===== src/rtl/mult_pkg.sv =====
// Shared constants and state encoding for the half-precision multiplier datapath.
package mult_pkg;

  localparam int unsigned MAN_W    = 10;
  localparam int unsigned SIG_W    = MAN_W + 1;
  localparam int unsigned EXP_BIAS = 15;

  typedef enum logic [1:0] {
    IDLE = 2'd0,
    MUL  = 2'd1,
    NORM = 2'd2,
    DONE = 2'd3
  } state_t;

endpackage


===== src/rtl/mant_round.sv =====
// Combinational round-to-nearest-even on a normalized fraction.
// Used by mant_mult_seq only when MANT_ROUND_EN is defined.
module mant_round #(
  parameter int unsigned MAN_W = 10
) (
  input  logic [MAN_W-1:0] man,
  input  logic             guard,
  input  logic             sticky,
  input  logic             inc,
  output logic [MAN_W-1:0] man_c,
  output logic             inc_c
);

  logic           round_up;
  logic [MAN_W:0] sum;

  // A carry out of the fraction means the significand reached 2.0.
  always_comb begin
    round_up = guard & (sticky | man[0]);
    sum      = {1'b0, man} + (MAN_W + 1)'(round_up);
    man_c    = sum[MAN_W-1:0];
    inc_c    = inc | sum[MAN_W];
  end

endmodule


===== src/rtl/mant_mult_seq.sv =====
// Sequential shift-add significand multiplier with normalization.
// Optional round-to-nearest-even in NORM when MANT_ROUND_EN is defined.
module mant_mult_seq #(
  parameter  int unsigned MAN_W = 10,
  localparam int unsigned SIG_W = MAN_W + 1
) (
  input  logic             clk,
  input  logic             rst_n,
  input  logic             start,
  input  logic [SIG_W-1:0] sigA,
  input  logic [SIG_W-1:0] sigB,
  output logic             busy,
  output logic             done,
  output logic [MAN_W-1:0] man,
  output logic             inc,
  output logic             guard,
  output logic             sticky
);
  import mult_pkg::*;

  localparam int unsigned PROD_W = 2 * SIG_W;
  localparam int unsigned CNT_W  = $clog2(SIG_W + 1);

  state_t              state;
  logic [SIG_W-1:0]    mcand;
  logic [SIG_W-1:0]    mplier;
  logic [PROD_W-1:0]   acc;
  logic [CNT_W-1:0]    cnt;

  logic [SIG_W:0]      partial;
  logic                norm_inc;
  logic [MAN_W-1:0]    norm_man;
  logic                norm_guard;
  logic                norm_sticky;
  logic [MAN_W-1:0]    final_man;
  logic                final_inc;

  // One shift-add step: conditionally add the multiplicand into the upper half.
  always_comb begin
    partial = {1'b0, acc[PROD_W-1:SIG_W]};
    if (mplier[0]) begin
      partial = partial + {1'b0, mcand};
    end
  end

  // Normalize so the leading one becomes the hidden bit.
  always_comb begin
    norm_inc = acc[PROD_W-1];
    if (norm_inc) begin
      norm_man    = acc[PROD_W-2 -: MAN_W];
      norm_guard  = acc[PROD_W-2-MAN_W];
      norm_sticky = |acc[PROD_W-3-MAN_W:0];
    end else begin
      norm_man    = acc[PROD_W-3 -: MAN_W];
      norm_guard  = acc[PROD_W-3-MAN_W];
      norm_sticky = |acc[PROD_W-4-MAN_W:0];
    end
  end

`ifdef MANT_ROUND_EN
  mant_round #(
    .MAN_W (MAN_W)
  ) u_round (
    .man    (norm_man),
    .guard  (norm_guard),
    .sticky (norm_sticky),
    .inc    (norm_inc),
    .man_c  (final_man),
    .inc_c  (final_inc)
  );
`else
  assign final_man = norm_man;
  assign final_inc = norm_inc;
`endif

  // Control FSM and datapath registers; outputs held from DONE until the next NORM.
  always_ff @(posedge clk or negedge rst_n) begin
    if (!rst_n) begin
      state  <= IDLE;
      mcand  <= '0;
      mplier <= '0;
      acc    <= '0;
      cnt    <= '0;
      busy   <= 1'b0;
      done   <= 1'b0;
      man    <= '0;
      inc    <= 1'b0;
      guard  <= 1'b0;
      sticky <= 1'b0;
    end else begin
      done <= 1'b0;
      unique case (state)
        IDLE, DONE: begin
          if (start) begin
            mcand  <= sigA;
            mplier <= sigB;
            acc    <= '0;
            cnt    <= '0;
            busy   <= 1'b1;
            state  <= MUL;
          end else begin
            state  <= IDLE;
          end
        end
        MUL: begin
          acc    <= {partial, acc[SIG_W-1:1]};
          mplier <= mplier >> 1;
          cnt    <= cnt + CNT_W'(1);
          if (cnt == CNT_W'(SIG_W - 1)) begin
            state <= NORM;
          end
        end
        NORM: begin
          man    <= final_man;
          inc    <= final_inc;
          guard  <= norm_guard;
          sticky <= norm_sticky;
          busy   <= 1'b0;
          done   <= 1'b1;
          state  <= DONE;
        end
        default: state <= IDLE;
      endcase
    end
  end

endmodule


===== config.mk =====
export PLATFORM = ihp-sg13g2
export DESIGN_NAME = mant_mult_seq
export DESIGN_NICKNAME = d
export VERILOG_FILES = /design/src/rtl/mult_pkg.sv /design/src/rtl/mant_round.sv /design/src/rtl/mant_mult_seq.sv
export SDC_FILE = /design/constraint.sdc
export NUM_CORES = 1
export LEC_CHECK = 0
export BUFFER_PORTS_ARGS = -buffer_cell sg13g2_buf_4
export CELL_PAD_IN_SITES_DETAIL_PLACEMENT = 1
export CELL_PAD_IN_SITES_GLOBAL_PLACEMENT = 1
export CORE_UTILIZATION = 50
export DETAILED_ROUTE_END_ITERATION = 8
export HOLD_SLACK_MARGIN = 0.03
export PLACE_DENSITY = 0.85
export SYNTH_ARGS = -nofsm -noshare
export SYNTH_HDL_FRONTEND = slang
export SYNTH_SLANG_ARGS = --single-unit

===== constraint.sdc =====
create_clock -name clk -period 2.4 [get_ports clk]
set_input_delay 0.48 -clock clk [delete_from_list [all_inputs] [get_ports clk]]
set_output_delay 0.48 -clock clk [all_outputs]
set_load 0.01 [all_outputs]

==> impl_metrics.yaml <==
place:
  place_worst_setup_slack_ps: 740
  placedCellCount: 423
  gp_congestion: 0.498
  dp_hpwl_um: 8950
  port_buffers: 39
clock_network:
  post_cts_resized: 0
  root_buffer: "buf_4"
  clock-sinks: 65
  postCtsSetupRepairBufs: 0
  cts_tree: "built"
  clkTransAtPathRegs_ps: 30
  cts_buffers: 17
  cts-htree-levels: 4
  clock_latency_ps: 330
  cts_hold_buffers: 0
  clockBufferDepth: 2
power_and_ir_drop:
  p_sw_share_pct: 29.5
  power.switching_mw: 1.33
  pwr_density_cell_nw_per_um2: 630
  combPwrFrac_pct: 29.7
  seqPwrFrac_pct: 51.7
  clockPowerShare_pct: 18.6
  p_int_mw: 3.17
  ir_drop_uv: 5780
  leakage_nw: 266
critical_path:
  path_class: "register to register"
  reg2reg_depth: 7
  cpMaxStageDelayCell: "o21ai_1"
  crit_required_ps: 2610
  critPathCaptureType: "register"
  critPathMaxStageDelay_ps: 270
  crit_path_cell_trace: "nand3_1, a221oi_1, o21ai_1, o21ai_1, xnor2_1, nand4_1, nand3_1"
  arrival_ps: 1910
  critical_path.max_fanout: 7
  crit_path_start_kind: "register"
timing:
  final_hold_viol_count: 0
  finalClockSkew_ps: 3.52
  period_needed_ps: 1700
  tightest_slew_ps: 299
  drv_fanout: 1
  slew_headroom_pct: 88.1
  fin_ws_ps: 703
  rsz0062_at_grt: "false"
  finalSetupTns_ps: 0
  finalSetupViolations: 0
  fin_crit_sh_pct: 70.7
  fmax_mhz: 589
  drv_slew: 0
route:
  ant_nets: 0
  drtIter0Drc: 177
  avgViaCountPerCell: 6.29
  detail_route.wl_per_cell_um: 26.0
  firstDrtPassIters: 4
  route.vias.total: 2861
  wl_um: 11800
  post-route-drc-count: 0
final_layout:
  diodes: 0
  area_delta_synth_final_pct: 19.0
  fillers: 770
  fin_cells: 455
  finalNetCount: 467
  drive_gt1_share_pct: 12.7
grt:
  grt_pass1_vias: 3089
  gr-total-overflow: 0
  grt_use_total_pct: 8.20
  antenna_found_initial: 0
  grt_start_max_net_pins: 17
  grt_pass1_wl_um: 20000
worst_hold_path:
  hp-class: "register to register"
  holdPathStages: 2
floorplanning:
  coreArea_um2: 11500
  initial_core_util_pct: 52.1
  pin_count: 40
  taps: 0
  die_h_um: 145
  die_w_um: 145
  dieArea_um2: 20900
  num_rows: 28
synth:
  synth_comb_area_leader: "compound AO/OA/AOI/OAI gates"
  synth.cell_area_um2: 6000
  yosysWarnings: 1
  synth-seq-area-share_pct: 53.0
  synth.distinct_cells: 27
  synthSimpleGateAreaFrac_pct: 16.9
  synth-compound-area-share_pct: 17.1
  postSynthAreaPerCell_um2: 16.2
  synth-xor-area-share_pct: 3.14
  muxShareOfSynthArea_pct: 3.63
  ys_seq_elements: 65
  postSynthCellCount: 370
  syn-num-nets: 395
flow_run:
  maxCapViolations: 0
run_status:
  status: "finished, violations left"
  violations: "max-fanout violations"
registers in the layout, summed over array words and instances (netlist names), 2 cells and up:
signal / count
mplier: 11
state: 2
acc: 22
man: 10
mcand: 11
cnt: 4
power groups by stage:
stage | clock, mW | combinational (mW) | sequential [mW]
detailed placement | 0 | 1.32 | 2.34
global route | 0.913 | 1.50 | 2.37
global placement | 0 | 1.25 | 2.32
floorplan | 0 | 0.947 | 2.26
CTS | 0.854 | 1.34 | 2.33
finish | 0.839 | 1.34 | 2.33
critical path: cells and delay by family, from the launching register on:
kind / cells / cell delay [ps]
AO/OA/AOI/OAI: 3 / 770
XOR/XNOR: 1 / 170
flip-flops: 1 / 260
AND/OR/NAND/NOR: 3 / 380
per-stage QoR:
| step | area, um^2 | utilization (%) | hold slack [ps] | total power [mW] |
|---|---|---|---|---|
| finish | 7150 | 62.0 | 286 | 4.50 |
| global route | 7150 | 62.0 | 287 | 4.79 |
| CTS | 7150 | 62.0 | 289 | 4.52 |
| detailed placement | 6670 | 57.9 | 278 | 3.66 |
| global placement | 6670 | 57.9 | 274 | 3.57 |
| floorplan | 6000 | - | 268 | 3.21 |
kinds of logic (layout without fill, tap and decap cells):
logic type      count (synthesis)  after routing
simple gates                  116            116
compound gates                103            103
flops                          65             65
buf+inv                        61            146
xor+xnor                       13             13
mux                            12             12
layout make-up:
type	instances	area [um^2]	area share (%)
clock buffers	17	392	5.49
inverters	40	218	3.05
clock inverters	15	81.6	1.14
multi-input cells	244	2450	34.3
flip-flops and latches	65	3180	44.6
repair buffers	74	822	11.5
cells in the mapped netlist:
library cell | instances | share of area (%)
a22oi_1 | 30 | 5.4
nand2b_1 | 3 | 0.45
a21o_1 | 7 | 1.5
xor2_1 | 4 | 0.97
nor2_1 | 20 | 2.4
nand2_1 | 34 | 4.1
xnor2_1 | 9 | 2.2
nor3_1 | 4 | 0.60
nor2b_1 | 1 | 0.15
mux2_1 | 12 | 3.6
nand3b_1 | 5 | 1.1
dfrbpq_1 | 65 | 53
and2_1 | 11 | 1.7
or4_1 | 1 | 0.24
a21oi_1 | 20 | 3.0
o21ai_1 | 44 | 6.6
inv_1 | 40 | 3.6
or2_1 | 5 | 0.76
buf_1 | 20 | 2.4
nor4_1 | 4 | 0.73
and4_1 | 2 | 0.48
nand4_1 | 8 | 1.5
a221oi_1 | 2 | 0.48
nand2_2 | 1 | 0.18
nand3_1 | 16 | 2.4
and3_1 | 1 | 0.21
buf_2 | 1 | 0.15
final timing paths:
path,slack (ps),end,start
max reg2reg,700,acc[17],acc[11]
min in group asynchronous,350,acc[8],rst_n
max,700,acc[17],acc[11]
max in group asynchronous,1510,acc[2],rst_n
min,290,man[5],man[5]
min reg2reg,290,man[5],man[5]
layout by cell type (no fill, tap or decap), drive strengths merged:
cell / synthesis / final
buf: 21 / 91
dfrbpq: 65 / 65
inv: 40 / 55
o21ai: 44 / 44
nand2: 35 / 35
a22oi: 30 / 30
a21oi: 20 / 20
nor2: 20 / 20
nand3: 16 / 16
mux2: 12 / 12
and2: 11 / 11
xnor2: 9 / 9
nand4: 8 / 8
a21o: 7 / 7
or2: 5 / 5
nand3b: 5 / 5
xor2: 4 / 4
nor3: 4 / 4
nor4: 4 / 4
nand2b: 3 / 3
and4: 2 / 2
a221oi: 2 / 2
nor2b: 1 / 1
and3: 1 / 1
or4: 1 / 1
routing by layer:
layer / GRT usage, % / routed length (um) / share of wire, %
Metal5: 0 / 0 / 0
Metal4: 0 / 266 / 2.2
Metal3: 11.9 / 4900 / 41
Metal2: 22.2 / 6680 / 56
(Power assumes the default switching activity.)
